**src/rtl/ic_profile_lookup.sv**
```systemverilog
// ic_profile_lookup: sequential search of a fixed IC profile table.
// A request's part number is captured and the table is scanned one entry per
// cycle. The first (lowest-index) match is returned with its gate and tester
// codes. The result is held until the consumer takes it.
//
// Ports:
//   clk        - clock, rising edge
//   reset      - synchronous active-high reset
//   req_valid  - lookup request present
//   req_ready  - block accepts a request (decoded from state, IDLE only)
//   icNumber   - part number to look up
//   rsp_valid  - result valid (registered)
//   rsp_ready  - consumer takes the result
//   found      - part number matched an entry (registered)
//   gate       - gate code of the matching entry (registered)
//   tester     - tester code of the matching entry (registered)
//   hit_index  - index of the matching entry (registered)
//
// Optional feature: define ICDEC_LAST_HIT_EN to add a last-hit register.
// A repeat of the most recent found part number then completes one edge
// after accept.
module ic_profile_lookup #(
    parameter int unsigned NUM_ENTRIES = 17,
    parameter int unsigned ID_W        = 32,
    parameter int unsigned GATE_W      = 3,
    parameter int unsigned TESTER_W    = 3
) (
    input  logic                clk,
    input  logic                reset,
    input  logic                req_valid,
    output logic                req_ready,
    input  logic [ID_W-1:0]     icNumber,
    output logic                rsp_valid,
    input  logic                rsp_ready,
    output logic                found,
    output logic [GATE_W-1:0]   gate,
    output logic [TESTER_W-1:0] tester,
    output logic [5:0]          hit_index
);

    localparam int unsigned IDX_W = 6;
    localparam logic [IDX_W-1:0] LAST_IDX = IDX_W'(NUM_ENTRIES - 1);

    typedef enum logic [1:0] {IDLE, SEARCH, DONE} state_t;

    state_t              state_q, state_d;
    logic [IDX_W-1:0]    idx_q, idx_d;
    logic [ID_W-1:0]     icnum_q, icnum_d;
    logic                rsp_valid_q, rsp_valid_d;
    logic                found_q, found_d;
    logic [GATE_W-1:0]   gate_q, gate_d;
    logic [TESTER_W-1:0] tester_q, tester_d;
    logic [IDX_W-1:0]    hit_q, hit_d;

`ifdef ICDEC_LAST_HIT_EN
    logic                lh_valid_q, lh_valid_d;
    logic [ID_W-1:0]     lh_id_q, lh_id_d;
    logic [GATE_W-1:0]   lh_gate_q, lh_gate_d;
    logic [TESTER_W-1:0] lh_tester_q, lh_tester_d;
    logic [IDX_W-1:0]    lh_hit_q, lh_hit_d;
`endif

    // Profile table entry at the current search index; indices 17+ never match
    logic [ID_W-1:0]     tbl_id;
    logic [GATE_W-1:0]   tbl_gate;
    logic [TESTER_W-1:0] tbl_tester;
    logic                tbl_ok;
    logic                tbl_hit;

    always_comb begin
        tbl_id     = '0;
        tbl_gate   = '0;
        tbl_tester = '0;
        tbl_ok     = 1'b1;
        case (idx_q)
            6'd0:  begin tbl_id = ID_W'(32'd7400);  tbl_gate = GATE_W'(3'b010); tbl_tester = TESTER_W'(3'b001); end
            6'd1:  begin tbl_id = ID_W'(32'd7403);  tbl_gate = GATE_W'(3'b010); tbl_tester = TESTER_W'(3'b001); end
            6'd2:  begin tbl_id = ID_W'(32'd7408);  tbl_gate = GATE_W'(3'b000); tbl_tester = TESTER_W'(3'b001); end
            6'd3:  begin tbl_id = ID_W'(32'd7409);  tbl_gate = GATE_W'(3'b000); tbl_tester = TESTER_W'(3'b001); end
            6'd4:  begin tbl_id = ID_W'(32'd7432);  tbl_gate = GATE_W'(3'b001); tbl_tester = TESTER_W'(3'b001); end
            6'd5:  begin tbl_id = ID_W'(32'd7486);  tbl_gate = GATE_W'(3'b100); tbl_tester = TESTER_W'(3'b001); end
            6'd6:  begin tbl_id = ID_W'(32'd74132); tbl_gate = GATE_W'(3'b010); tbl_tester = TESTER_W'(3'b001); end
            6'd7:  begin tbl_id = ID_W'(32'd7410);  tbl_gate = GATE_W'(3'b010); tbl_tester = TESTER_W'(3'b010); end
            6'd8:  begin tbl_id = ID_W'(32'd7411);  tbl_gate = GATE_W'(3'b000); tbl_tester = TESTER_W'(3'b010); end
            6'd9:  begin tbl_id = ID_W'(32'd7412);  tbl_gate = GATE_W'(3'b010); tbl_tester = TESTER_W'(3'b010); end
            6'd10: begin tbl_id = ID_W'(32'd7427);  tbl_gate = GATE_W'(3'b011); tbl_tester = TESTER_W'(3'b010); end
            6'd11: begin tbl_id = ID_W'(32'd7420);  tbl_gate = GATE_W'(3'b010); tbl_tester = TESTER_W'(3'b011); end
            6'd12: begin tbl_id = ID_W'(32'd7421);  tbl_gate = GATE_W'(3'b000); tbl_tester = TESTER_W'(3'b011); end
            6'd13: begin tbl_id = ID_W'(32'd7430);  tbl_gate = GATE_W'(3'b010); tbl_tester = TESTER_W'(3'b100); end
            6'd14: begin tbl_id = ID_W'(32'd7404);  tbl_gate = GATE_W'(3'b000); tbl_tester = TESTER_W'(3'b000); end
            6'd15: begin tbl_id = ID_W'(32'd7405);  tbl_gate = GATE_W'(3'b000); tbl_tester = TESTER_W'(3'b000); end
            6'd16: begin tbl_id = ID_W'(32'd7414);  tbl_gate = GATE_W'(3'b000); tbl_tester = TESTER_W'(3'b000); end
            default: tbl_ok = 1'b0;
        endcase
    end

    assign tbl_hit = tbl_ok && (tbl_id == icnum_q);

    // State and result registers
    always_ff @(posedge clk) begin
        if (reset) begin
            state_q     <= IDLE;
            idx_q       <= '0;
            icnum_q     <= '0;
            rsp_valid_q <= 1'b0;
            found_q     <= 1'b0;
            gate_q      <= '0;
            tester_q    <= '0;
            hit_q       <= '0;
`ifdef ICDEC_LAST_HIT_EN
            lh_valid_q  <= 1'b0;
            lh_id_q     <= '0;
            lh_gate_q   <= '0;
            lh_tester_q <= '0;
            lh_hit_q    <= '0;
`endif
        end else begin
            state_q     <= state_d;
            idx_q       <= idx_d;
            icnum_q     <= icnum_d;
            rsp_valid_q <= rsp_valid_d;
            found_q     <= found_d;
            gate_q      <= gate_d;
            tester_q    <= tester_d;
            hit_q       <= hit_d;
`ifdef ICDEC_LAST_HIT_EN
            lh_valid_q  <= lh_valid_d;
            lh_id_q     <= lh_id_d;
            lh_gate_q   <= lh_gate_d;
            lh_tester_q <= lh_tester_d;
            lh_hit_q    <= lh_hit_d;
`endif
        end
    end

    // Next-state and next-result logic
    always_comb begin
        state_d     = state_q;
        idx_d       = idx_q;
        icnum_d     = icnum_q;
        rsp_valid_d = rsp_valid_q;
        found_d     = found_q;
        gate_d      = gate_q;
        tester_d    = tester_q;
        hit_d       = hit_q;
`ifdef ICDEC_LAST_HIT_EN
        lh_valid_d  = lh_valid_q;
        lh_id_d     = lh_id_q;
        lh_gate_d   = lh_gate_q;
        lh_tester_d = lh_tester_q;
        lh_hit_d    = lh_hit_q;
`endif
        case (state_q)
            IDLE: begin
                if (req_valid) begin
                    icnum_d = icNumber;
                    idx_d   = '0;
                    state_d = SEARCH;
`ifdef ICDEC_LAST_HIT_EN
                    // Repeat of the last found part: serve the stored result
                    if (lh_valid_q && (icNumber == lh_id_q)) begin
                        state_d     = DONE;
                        rsp_valid_d = 1'b1;
                        found_d     = 1'b1;
                        gate_d      = lh_gate_q;
                        tester_d    = lh_tester_q;
                        hit_d       = lh_hit_q;
                    end
`endif
                end
            end
            SEARCH: begin
                if (tbl_hit) begin
                    state_d     = DONE;
                    rsp_valid_d = 1'b1;
                    found_d     = 1'b1;
                    gate_d      = tbl_gate;
                    tester_d    = tbl_tester;
                    hit_d       = idx_q;
`ifdef ICDEC_LAST_HIT_EN
                    lh_valid_d  = 1'b1;
                    lh_id_d     = icnum_q;
                    lh_gate_d   = tbl_gate;
                    lh_tester_d = tbl_tester;
                    lh_hit_d    = idx_q;
`endif
                end else if (idx_q == LAST_IDX) begin
                    state_d     = DONE;
                    rsp_valid_d = 1'b1;
                    found_d     = 1'b0;
                    gate_d      = '0;
                    tester_d    = '0;
                    hit_d       = '0;
                end else begin
                    idx_d = idx_q + 1'b1;
                end
            end
            DONE: begin
                // Hold the result until taken; new requests wait for IDLE
                if (rsp_ready) begin
                    state_d     = IDLE;
                    rsp_valid_d = 1'b0;
                    found_d     = 1'b0;
                    gate_d      = '0;
                    tester_d    = '0;
                    hit_d       = '0;
                end
            end
            default: state_d = IDLE;
        endcase
    end

    assign req_ready = (state_q == IDLE);
    assign rsp_valid = rsp_valid_q;
    assign found     = found_q;
    assign gate      = gate_q;
    assign tester    = tester_q;
    assign hit_index = hit_q;

endmodule

```
**config.mk**
```make
export PLATFORM = ihp-sg13g2
export DESIGN_NAME = ic_profile_lookup
export DESIGN_NICKNAME = d
export VERILOG_FILES = /design/src/rtl/ic_profile_lookup.sv
export SDC_FILE = /design/constraint.sdc
export NUM_CORES = 1
export LEC_CHECK = 0
export ABC_AREA = 1
export ABC_CLOCK_PERIOD_IN_PS = 2400
export BUFFER_PORTS_ARGS = -buffer_cell sg13g2_buf_2
export CAP_MARGIN = 10
export CELL_PAD_IN_SITES_DETAIL_PLACEMENT = 1
export CELL_PAD_IN_SITES_GLOBAL_PLACEMENT = 2
export CORE_ASPECT_RATIO = 0.6
export CORE_UTILIZATION = 39
export DETAILED_ROUTE_END_ITERATION = 7
export GPL_TIMING_DRIVEN = 0
export PLACE_DENSITY_LB_ADDON = 0.12
export SLEW_MARGIN = 0
export SYNTH_ARGS = -nofsm -noshare
export SYNTH_HDL_FRONTEND = slang
export SYNTH_SLANG_ARGS = --single-unit
```
**constraint.sdc**
```tcl
create_clock -name clk -period 2.4 [get_ports clk]
set_input_delay 0.36 -clock clk [delete_from_list [all_inputs] [get_ports clk]]
set_output_delay 0.36 -clock clk [all_outputs]
set_load 0.03 [all_outputs]
```
==> qor.csv, run 1 <==
stage,metric,value,unit
run_status,outcome,"complete, no violations",
job,Max Cap Viol,0,
floorplanning,Starting Density,40.8,%
sta,max-fanout violation count,0,
cells_and_area,Finished Cell Area,7100,um^2
route,routed len/inst,23.6,um
critical_path,reg2reg path depth,19,
route,Residual DRC,0,
global_route,initial antenna violation count,0,
placement,Final Wtd Congestion,0.492,
floorplanning,Die W,192,um
synthesis,"area leader, netlist",dfrbpq_1,
sta,hold violation count in the final report,0,
floorplanning,Chip Height,129,um
floorplanning,Tap Cells,0,
floorplanning,Die Footprint,24900,um^2
sta,min Tclk post-route,2200,ps
critical_path,Reg2Reg Launch Point,idx_q[3],
sta,"Slew Viols, Final",0,
cells_and_area,Finished Core Util,49.9,%
cells_and_area,Layout Nets,605,
synthesis,sequential share of the synthesized area,44.7,%
cts,deepest clock path buffer count,2,
placement,Area after DPL,6770,um^2
cells_and_area,fill cell count,1069,
synthesis,Netlist Area Pre-Place,5800,um^2
synthesis,Mean Syn Cell Area,13.6,um^2
global_route,Total Routing Usage GR,7.54,%
critical_path,Crit path largest cell delay,230,ps
cts,H-tree levels,3,
synthesis,"FF+latch count, synth",53,
hold_path,Min-Delay Endpoint,icnum_q[24],
sta,Slew HR,91.5,%
route,via count,2983,
sta,Setup-failing EPs final,0,
hold_path,Worst Hold Depth,2,
route,remaining antenna violation count after routing,0,
placement,dpl hpwl,11100,um
cells_and_area,Syn-to-layout area delta,22.4,%
cts,CTS tree,done,
synthesis,ranking of synthesized cells by area,"dfrbpq_1, nand2_1, a21oi_1",
critical_path,Crit. End Element,flop,
global_route,largest net degree at the start of global routing,9,
sta,f_max,454,MHz
floorplanning,# IOs,51,
floorplanning,Core Region,14200,um^2
route,initial detailed-routing violation count,91,
sta,worst setup margin,197,ps
cells_and_area,"commonest cells after routing, fill and taps aside","nand2_1, inv_1, buf_2",
critical_path,Worst Path Required,2450,ps
power_and_ir_drop,Lkg Pwr,422,nW
route,Vias/cell,5.23,
critical_path,Startpoint Class,flop,
synthesis,Synth top area share,44.7,%
global_route,first-pass GRT wire length,20900,um
critical_path,critical-path cell list,buf_8 -> buf_2 -> inv_1 -> nor2_2 -> nand3_1 -> buf_1 -> nand3_1 -> xnor2_1 -> nand2_1 -> nor2_1 -> nor2b_2 -> nand2_2 -> nor2_2 -> buf_8 -> buf_1 -> nand2_1 -> nand2_1 -> nand2_1 -> nor2b_2,
sta,Final period util,91.8,%
power_and_ir_drop,worst vdd ir,6.28,mV
sta,Worst-Margin Slew,214,ps
floorplanning,Rows,24,
sta,RSZ-0062 raised after global routing,false,
cts,clock latency on the worst-skew pair,180,ps
hold_path,Hold Path Class,reg2reg,
global_route,total gr overflow,0,
cts,total CTS buffers,9,
critical_path,CP dominant cell by count,nand2_1,
critical_path,Worst R2R Setup Slack,200,ps
synthesis,cell count after synthesis,428,
critical_path,crit path DAT,2260,ps
critical_path,kind of critical path,reg2reg,
synthesis,yosys synthesis warning count,1,
placement,Place WS,-28.4,ps
cts,register clock-pin slew on the reported worst setup and hold paths,30,ps
cells_and_area,antenna fix cells,0,
route,TritonRoute pass-1 iters,4,
synthesis,Yosys cell types,27,
hold_path,hold path startpoint,icnum_q[24],
power_and_ir_drop,PwrDens,311,nW/um^2
cells_and_area,layout cell share with drive strength beyond 1,19.3,%
sta,smallest hold slack,285,ps
critical_path,worst-path fanout max,8,
route,WL final,13500,um
cts,cts hold-fix bufs,0,
cts,CTS Sinks,53,
placement,PortBufs,48,
critical_path,R2R Path End,gate[0],
cells_and_area,"most common cell after layout, fill and taps aside",nand2_1,
global_route,vias in the first global route,3364,
cts,Clock Tree Root,buf_8,
sta,clock skew,4.03,ps
critical_path,Crit-path slowest cell,nand3_1,
registers in the layout, indices dropped and copies added (netlist names):
name and count:
icnum_q 32, found 1, tester 3, gate 3, hit_index 5, idx_q 6
rsp_valid 1, state_q 2
power by group:
part / total (W) / internal (W) / switching, W
Sequential: 0.00133 / 0.00131 / 0.0000261
Clock: 0.000505 / 0.000280 / 0.000225
Combinational: 0.000367 / 0.000156 / 0.000211
Total: 0.00221 / 0.00174 / 0.000461
metal layers:
layer	routed length [um]	track usage, %	vias up
Metal5	0	0	-
Metal4	52	0	0
Metal3	7150	14.5	18
Metal2	6270	15.7	1343
Metal1	-	-	1622
worst max-delay path by stage:
stage / start / endpoint / slack, ps / cells past startpoint
floorplan: idx_q[5] / found / 850 / 15
global placement: idx_q[2] / idx_q[2] / 390 / 16
detailed placement: idx_q[4] / tester[0] / -30 / 21
CTS: idx_q[4] / gate[0] / 20 / 21
global route: idx_q[0] / tester[0] / 10 / 20
finish: idx_q[3] / gate[0] / 200 / 19
what timing repair did:
item                                    CTS  global route
resized for setup                         1            11
setup buffers                             0             9
endpoints found under the setup margin    8            17
pin swaps                                 0             5
cell families (layout without fill, tap and decap cells):
logic type	Yosys count	in the layout	share of synthesized area, %
AO/OA/AOI/OAI	80	80	12.8
XOR/XNOR	4	4	1.00
buffers and inverters	76	166	10.1
flip-flops	53	53	44.7
other	2	54	0.250
AND/OR/NAND/NOR	213	213	31.1
area by class of cell:
cell class	instances	area, um^2	area share (%)
plain buffers	20	279	3.93
clock buffers	9	212	2.99
clock inverters	3	16.3	0.230
inverters	56	307	4.32
multi-input cells	297	2620	36.8
flip-flops and latches	53	2600	36.6
tie cells	54	392	5.52
repair buffers	78	679	9.56
Yosys cell counts:
cell	number
nand2_2	4
nor2_1	38
nor2_2	11
nand2_1	86
inv_1	55
nand3b_1	1
buf_8	5
a21oi_1	42
a21oi_2	3
buf_16	1
dfrbpq_1	53
nand2b_1	10
nor3_1	4
nand4_1	3
buf_4	2
buf_1	12
nand3_1	35
tiehi	1
nor4_1	1
inv_2	1
nor2b_1	6
nor2b_2	8
xor2_1	1
nand2b_2	6
tielo	1
o21ai_1	35
xnor2_1	3
worst max-delay path, delay by kind of cell, from the launching register on:
family / cells / cell delay (ps)
flops: 1 / 190
xor+xnor: 1 / 100
simple gates: 12 / 1120
buf+inv: 6 / 680
per-stage QoR:
stage	total power, W	cells	setup TNS [ps]
after floorplan	0.00159	480	0
after CTS	0.00222	561	0
after global routing	0.00231	570	0
after detailed placement	0.00171	549	-182
final	0.00221	570	0
after global placement	0.00168	528	0
Power figures use the tool's default switching activity.
==> run 2: changes to the inputs <==
--- a/config.mk
+++ b/config.mk
@@ -5,14 +5,14 @@
 export SDC_FILE = /design/constraint.sdc
 export NUM_CORES = 1
 export LEC_CHECK = 0
-export ABC_AREA = 1
+export ABC_AREA = 0
 export ABC_CLOCK_PERIOD_IN_PS = 2400
 export BUFFER_PORTS_ARGS = -buffer_cell sg13g2_buf_2
 export CAP_MARGIN = 10
 export CELL_PAD_IN_SITES_DETAIL_PLACEMENT = 1
 export CELL_PAD_IN_SITES_GLOBAL_PLACEMENT = 2
 export CORE_ASPECT_RATIO = 0.6
-export CORE_UTILIZATION = 39
+export CORE_UTILIZATION = 40
 export DETAILED_ROUTE_END_ITERATION = 7
 export GPL_TIMING_DRIVEN = 0
 export PLACE_DENSITY_LB_ADDON = 0.12
==> run 2 against run 1 <==
Flip-flop and latch count unchanged. Clock power up 2%. Via count increased by 19%. Global-route usage grew 1.1 points. Die area rose by 2.2%. Total power is 5.8% lower. Combinational power down 23%. Critical path type unchanged. Critical endpoint is now idx_q[0]. Largest cell class unchanged. Largest power group unchanged.
==> qor.csv, run 2 <==
stage,metric,value,unit
synthesis,sequential share of the synthesized area,42.4,%
floorplanning,# IOs,51,
critical_path,Crit-path slowest cell,nor2b_1,
critical_path,R2R Path End,idx_q[0],
cts,H-tree levels,3,
route,routed len/inst,27.8,um
cells_and_area,Sequential cell area,2600,um^2
global_route,initial antenna violation count,0,
sta,max-fanout violation count,0,
critical_path,crit path DAT,2350,ps
global_route,vias in the first global route,3745,
synthesis,Netlist Area Pre-Place,6120,um^2
critical_path,Worst Path Required,2440,ps
placement,Final Wtd Congestion,0.486,
route,via count,3545,
floorplanning,Rows,24,
critical_path,Reg2Reg Launch Point,idx_q[2],
route,Metal3 wire len,8060,um
cells_and_area,fill cell count,1040,
floorplanning,Core Region,14500,um^2
cts,CTS tree,done,
job,Max Cap Viol,0,
synthesis,most numerous cell in the Yosys netlist,nand2_1,
route,Metal2 WL,8120,um
critical_path,Worst Setup SP,idx_q[2],
route,initial detailed-routing violation count,158,
hold_path,Hold Path Class,reg2reg,
route,DR WL Metal4,433,um
synthesis,"area leader, netlist",dfrbpq_1,
critical_path,Worst R2R Setup Slack,90,ps
synthesis,yosys synthesis warning count,1,
synthesis,"FF+latch count, synth",53,
placement,placed cell count,562,
global_route,Total Routing Usage GR,8.67,%
critical_path,Critical Path End,idx_q[0],
floorplanning,Chip Height,131,um
cells_and_area,area of the multi-input gates,3050,um^2
cells_and_area,layout cell share with drive strength beyond 1,18.5,%
power_and_ir_drop,Tot Pwr,0.00208,W
route,WL final,16600,um
cts,Clock Tree Root,buf_8,
synthesis,ranking of synthesized cells by area,"dfrbpq_1, nand2_1, a21oi_1",
critical_path,reg2reg path depth,16,
sta,clock skew,5.59,ps
critical_path,critical-path cell list,buf_8 -> buf_4 -> buf_4 -> nand2_1 -> nor2b_1 -> nor4_2 -> nor4_2 -> nand4_1 -> buf_2 -> buf_1 -> nor4_2 -> or2_1 -> buf_8 -> buf_2 -> nand3_1 -> a21oi_1,
cts,clock latency on the worst-skew pair,180,ps
cells_and_area,"commonest cells after routing, fill and taps aside","nand2_1, a21oi_1, buf_2",
cts,total CTS buffers,9,
sta,min Tclk post-route,2310,ps
global_route,total gr overflow,0,
floorplanning,Die Footprint,25500,um^2
floorplanning,Die W,195,um
power_and_ir_drop,PwrDens,266,nW/um^2
critical_path,"delay-heaviest family, CP",simple AND/OR/NAND/NOR gates,
floorplanning,Starting Density,42.4,%
critical_path,WP depth,16,
cts,CTS Sinks,53,
route,Residual DRC,0,
critical_path,Crit path largest cell delay,220,ps
cells_and_area,"Most flops, register",icnum_q,
placement,PortBufs,49,
cells_and_area,final std cells w/o fill,599,
synthesis,Synth top area share,42.4,%
cells_and_area,antenna fix cells,0,
cts,deepest clock path buffer count,2,
sta,Worst-Margin Slew,344,ps
sta,Slew HR,86.3,%
cells_and_area,Syn-to-layout area delta,27.3,%
sta,hold violation count in the final report,0,
route,remaining antenna violation count after routing,0,
placement,dpl hpwl,13000,um
route,Vias/cell,5.92,
sta,f_max,432,MHz
critical_path,number of buffer and inverter stages on the critical path,7,
global_route,first-pass GRT wire length,25400,um
global_route,largest net degree at the start of global routing,9,
cts,register clock-pin slew on the reported worst setup and hold paths,30,ps
synthesis,synth cell count leaders,"nand2_1, a21oi_1, dfrbpq_1",
power_and_ir_drop,worst vdd ir,3.15,mV
sta,Setup-failing EPs final,0,
synthesis,Yosys cell types,33,
run_status,outcome,"complete, no violations",
sta,Final period util,96.4,%
floorplanning,Tap Cells,0,
cells_and_area,"most common cell after layout, fill and taps aside",nand2_1,
critical_path,Crit. End Element,flop,
critical_path,CP dominant cell by count,nor4_2,
cells_and_area,max FFs per register,32,
power_and_ir_drop,Lkg Pwr,397,nW
synthesis,"Top FF cell, synth",dfrbpq_1,
critical_path,worst-path fanout max,8,
sta,"Slew Viols, Final",0,
synthesis,cell count after synthesis,432,
route,TritonRoute pass-1 iters,4,
synthesis,Mean Syn Cell Area,14.2,um^2
cts,cts hold-fix bufs,0,
critical_path,Startpoint Class,flop,
cells_and_area,Layout Nets,634,
critical_path,kind of critical path,reg2reg,
-- run 2: through the flow --
stage	setup TNS, ps	hold WS (ps)	instance area (um^2)	util, %	worst slack [ps]
5_1_grt	-33.7	305	7800	53.9	-25.2
3_5_place_dp	-7530	283	7160	49.5	-522
3_3_place_gp	0	278	6950	48.0	180
4_1_cts	0	293	7530	52.1	4.81
6_report	0	287	7800	53.9	85.4
2_1_floorplan	0	277	6500	-	711
-- run 2: metal layers --
metal	track usage, %	vias up	part of all wire [%]
Metal3	15.6	75	48
Metal2	19.2	1657	49
Metal5	0.0809	-	0.19
Metal4	0.105	4	2.6
Metal1	-	1809	-
-- run 2: kinds of logic (layout without fill, tap and decap cells) --
logic type	after synthesis	after routing	share of synthesized area [%]
compound gates	109	109	17.1
simple gates	213	213	30.5
flops	53	53	42.4
other cells	2	54	0.237
mux	3	3	0.889
xor+xnor	2	2	0.474
buf+inv	50	165	8.42
-- run 2: power by group --
group          internal [W]  switching, W
sequential          0.00126     0.0000240
combinational      0.000113      0.000171
clock              0.000280      0.000232
-- run 2: cell type report --
class,instances,share of cell area [%]
Buffer,36,5.96
Clock buffer,9,2.72
Multi-Input combinational cell,327,39.1
Clock inverter,3,0.209
Sequential cell,53,33.3
Inverter,14,1.05
Timing Repair Buffer,103,12.6
Tie cell,54,5.03
-- run 2: worst reg2reg max path, stage delays in order, from the launching register on --
cell	delay, ps
dfrbpq_1	190
buf_8	90
buf_4	100
buf_4	110
nand2_1	160
nor2b_1	220
nor4_2	100
nor4_2	110
nand4_1	140
buf_2	110
buf_1	80
nor4_2	180
or2_1	140
buf_8	80
buf_2	110
nand3_1	130
a21oi_1	130
-- run 2: worst min-delay path by stage --
stage | endpoint | start | cells past startpoint | slack, ps
after global placement | found | found | 2 | 280
final | found | found | 2 | 290
after detailed placement | found | found | 2 | 280
after floorplan | icnum_q[17] | icnum_q[17] | 2 | 280
after CTS | found | found | 2 | 290
after global routing | found | found | 2 | 310
-- run 2: repair_timing --
item                       4_1_cts  5_1_grt
pin swaps                        4       13
setup buffers                   16        9
setup endpoints to repair       20       21
hold endpoints to repair         0        0
gates resized for setup         11       34
==> run 3: changes to the inputs <==
--- a/config.mk
+++ b/config.mk
@@ -6,13 +6,13 @@
 export NUM_CORES = 1
 export LEC_CHECK = 0
 export ABC_AREA = 0
-export ABC_CLOCK_PERIOD_IN_PS = 2400
+export ABC_CLOCK_PERIOD_IN_PS = 2000
 export BUFFER_PORTS_ARGS = -buffer_cell sg13g2_buf_2
 export CAP_MARGIN = 10
 export CELL_PAD_IN_SITES_DETAIL_PLACEMENT = 1
 export CELL_PAD_IN_SITES_GLOBAL_PLACEMENT = 2
 export CORE_ASPECT_RATIO = 0.6
-export CORE_UTILIZATION = 40
+export CORE_UTILIZATION = 33
 export DETAILED_ROUTE_END_ITERATION = 7
 export GPL_TIMING_DRIVEN = 0
 export PLACE_DENSITY_LB_ADDON = 0.12
==> constraint.sdc (replaced) <==
create_clock -name clk -period 2 [get_ports clk]
set_input_delay 0.3 -clock clk [delete_from_list [all_inputs] [get_ports clk]]
set_output_delay 0.3 -clock clk [all_outputs]
set_load 0.03 [all_outputs]
==> run 3 against run 2 <==
The run now ends with negative setup slack unresolved. Setup slack got worse by 230 ps. Die area rose by 16%. Clock-buffer cell count unchanged. Clock skew is 0.58 ps higher. Sequential power rose by 20%. Design area up 10%. Maximum frequency increased by 7.9%. Flip-flop and latch count unchanged. Non-clock buffer count increased by 36.
==> qor.csv, run 3 (synthesized netlist as in run 2, its figures left out) <==
stage,metric,value,unit
floorplanning,Tap Cells,0,
critical_path,worst-path fanout max,8,
floorplanning,Starting Density,34.2,%
power_and_ir_drop,Sw Pwr,0.000535,W
cells_and_area,final std cells w/o fill,635,
power_and_ir_drop,Seq pwr share,60.7,%
job,Max Cap Viol,0,
placement,dpl hpwl,13000,um
route,DR WL Metal4,580,um
cells_and_area,Syn-to-layout area delta,40.4,%
hold_path,Hold Path Class,in2reg,
cells_and_area,Layout Nets,670,
floorplanning,Die Footprint,29600,um^2
critical_path,kind of critical path,reg2reg,
global_route,first-pass GRT wire length,27000,um
sta,Setup-failing EPs final,20,
global_route,Total Routing Usage GR,8.17,%
global_route,vias in the first global route,3868,
route,via count,3658,
sta,RSZ-0062 raised after global routing,true,
cts,total CTS buffers,9,
power_and_ir_drop,PwrDens,295,nW/um^2
sta,max-fanout violation count,0,
floorplanning,# IOs,51,
sta,smallest hold slack,287,ps
placement,PortBufs,49,
power_and_ir_drop,Tot Pwr,0.00254,W
cells_and_area,"commonest cells after routing, fill and taps aside","nand2_1, buf_1, a21oi_1, buf_2, tiehi",
power_and_ir_drop,internal power,0.00200,W
power_and_ir_drop,Sw Share,21.1,%
cells_and_area,layout cell share with drive strength beyond 1,23.3,%
global_route,total gr overflow,0,
placement,placed cell count,562,
sta,min Tclk post-route,2140,ps
critical_path,Startpoint Class,flop,
cts,register clock-pin slew on the reported worst setup and hold paths,40,ps
critical_path,Crit. End Element,flop,
sta,"Slew Viols, Final",0,
route,initial detailed-routing violation count,194,
placement,Final Wtd Congestion,0.466,
sta,Worst-Margin Slew,295,ps
route,routed len/inst,28.6,um
route,TritonRoute pass-1 iters,4,
cts,clock latency on the worst-skew pair,180,ps
route,Vias/cell,5.76,
run_status,violated checks,negative setup slack,
route,WL final,18200,um
sta,Slew HR,88.2,%
floorplanning,Rows,27,
floorplanning,Core Region,17900,um^2
cells_and_area,antenna fix cells,0,
global_route,initial antenna violation count,0,
sta,f_max,466,MHz
sta,Final period util,107,%
cells_and_area,max FFs per register,32,
sta,clock skew,6.17,ps
cts,deepest clock path buffer count,2,
route,Residual DRC,0,
cts,Clock Tree Root,buf_8,
sta,hold violation count in the final report,0,
power_and_ir_drop,Lkg Pwr,571,nW
global_route,largest net degree at the start of global routing,9,
cts,H-tree levels,3,
cts,CTS Sinks,53,
power_and_ir_drop,worst vdd ir,7.96,mV
route,Metal3 wire len,8610,um
power_and_ir_drop,Clock Power Share,24.9,%
critical_path,crit path DAT,2200,ps
sta,worst setup margin,-145,ps
route,Metal2 WL,8940,um
power_and_ir_drop,proportion of power drawn by combinational gates,14.4,%
cells_and_area,fill cell count,1313,
cts,CTS tree,done,
floorplanning,Chip Height,141,um
cells_and_area,"most common cell after layout, fill and taps aside",nand2_1,
run_status,outcome,"finished, violations left",
route,remaining antenna violation count after routing,0,
cells_and_area,"Most flops, register",icnum_q,
floorplanning,Die W,211,um
critical_path,Worst Path Required,2050,ps
==> run 3: metrics by stage <==
step                      worst slack, ps  setup TNS, ps  utilization, %  area [um^2]
after global routing                 -244          -4180            48.1         8600
after detailed placement             -940         -16180            40.0         7160
after CTS                          -0.157         -0.157            45.8         8190
after global placement               -257          -4170            38.8         6950
after floorplan                       311              0               -         6500
final                                -145          -2130            48.1         8600
==> run 3: worst paths after layout <==
path / startpoint / endpoint / slack (ps) / depth (start not counted)
setup / recovery: idx_q[4] / idx_q[1] / -140 / 15
hold / removal: icNumber[25] / icnum_q[25] / 290 / 3
setup reg to reg: idx_q[4] / idx_q[1] / -140 / 15
hold reg to reg: found / found / 300 / 2
==> run 3: layout make-up <==
type	instances	area, um^2	area share (%)
tie cells	54	392	4.56
repair buffers	143	1590	18.5
inverters	14	81.6	0.950
clock inverters	3	16.3	0.190
multi-input cells	327	3180	37.0
clock buffers	9	212	2.47
plain buffers	32	517	6.01
flip-flops and latches	53	2610	30.3
==> run 3: timing repair <==
action | CTS | global route
resized for setup | 72 | 44
hold buffers | 0 | 0
hold endpoints to repair | 0 | 0
pin swaps | 26 | 31
setup buffers | 46 | 23
cloned | 0 | 0
setup endpoints to repair | 21 | 21
==> run 3: power groups by stage <==
stage / sequential [W] / combinational [W] / clock (W)
floorplan: 0.00155 / 0.000192 / 0
global placement: 0.00155 / 0.000293 / 0
detailed placement: 0.00155 / 0.000314 / 0
CTS: 0.00154 / 0.000348 / 0.000649
global route: 0.00154 / 0.000405 / 0.000697
finish: 0.00154 / 0.000365 / 0.000632
==> run 3: metal layers <==
metal,share of wire [%],GRT usage (%),up-vias
Metal5,0.15,0,-
Metal1,-,-,1882
Metal3,47,14.2,96
Metal4,3.2,0,4
Metal2,49,19.1,1676
==> run 3: worst max-delay path, stage by stage (launching register included) <==
cell and delay (ps):
dfrbpq_2 220, buf_8 100, buf_8 80, nor2_2 80
buf_8 90, or2_1 90, nand4_1 190, nor4_2 130
nand4_1 210, buf_1 130, nor4_2 100, buf_2 140
or2_1 130, buf_8 100, nand3_1 120, a21oi_1 110
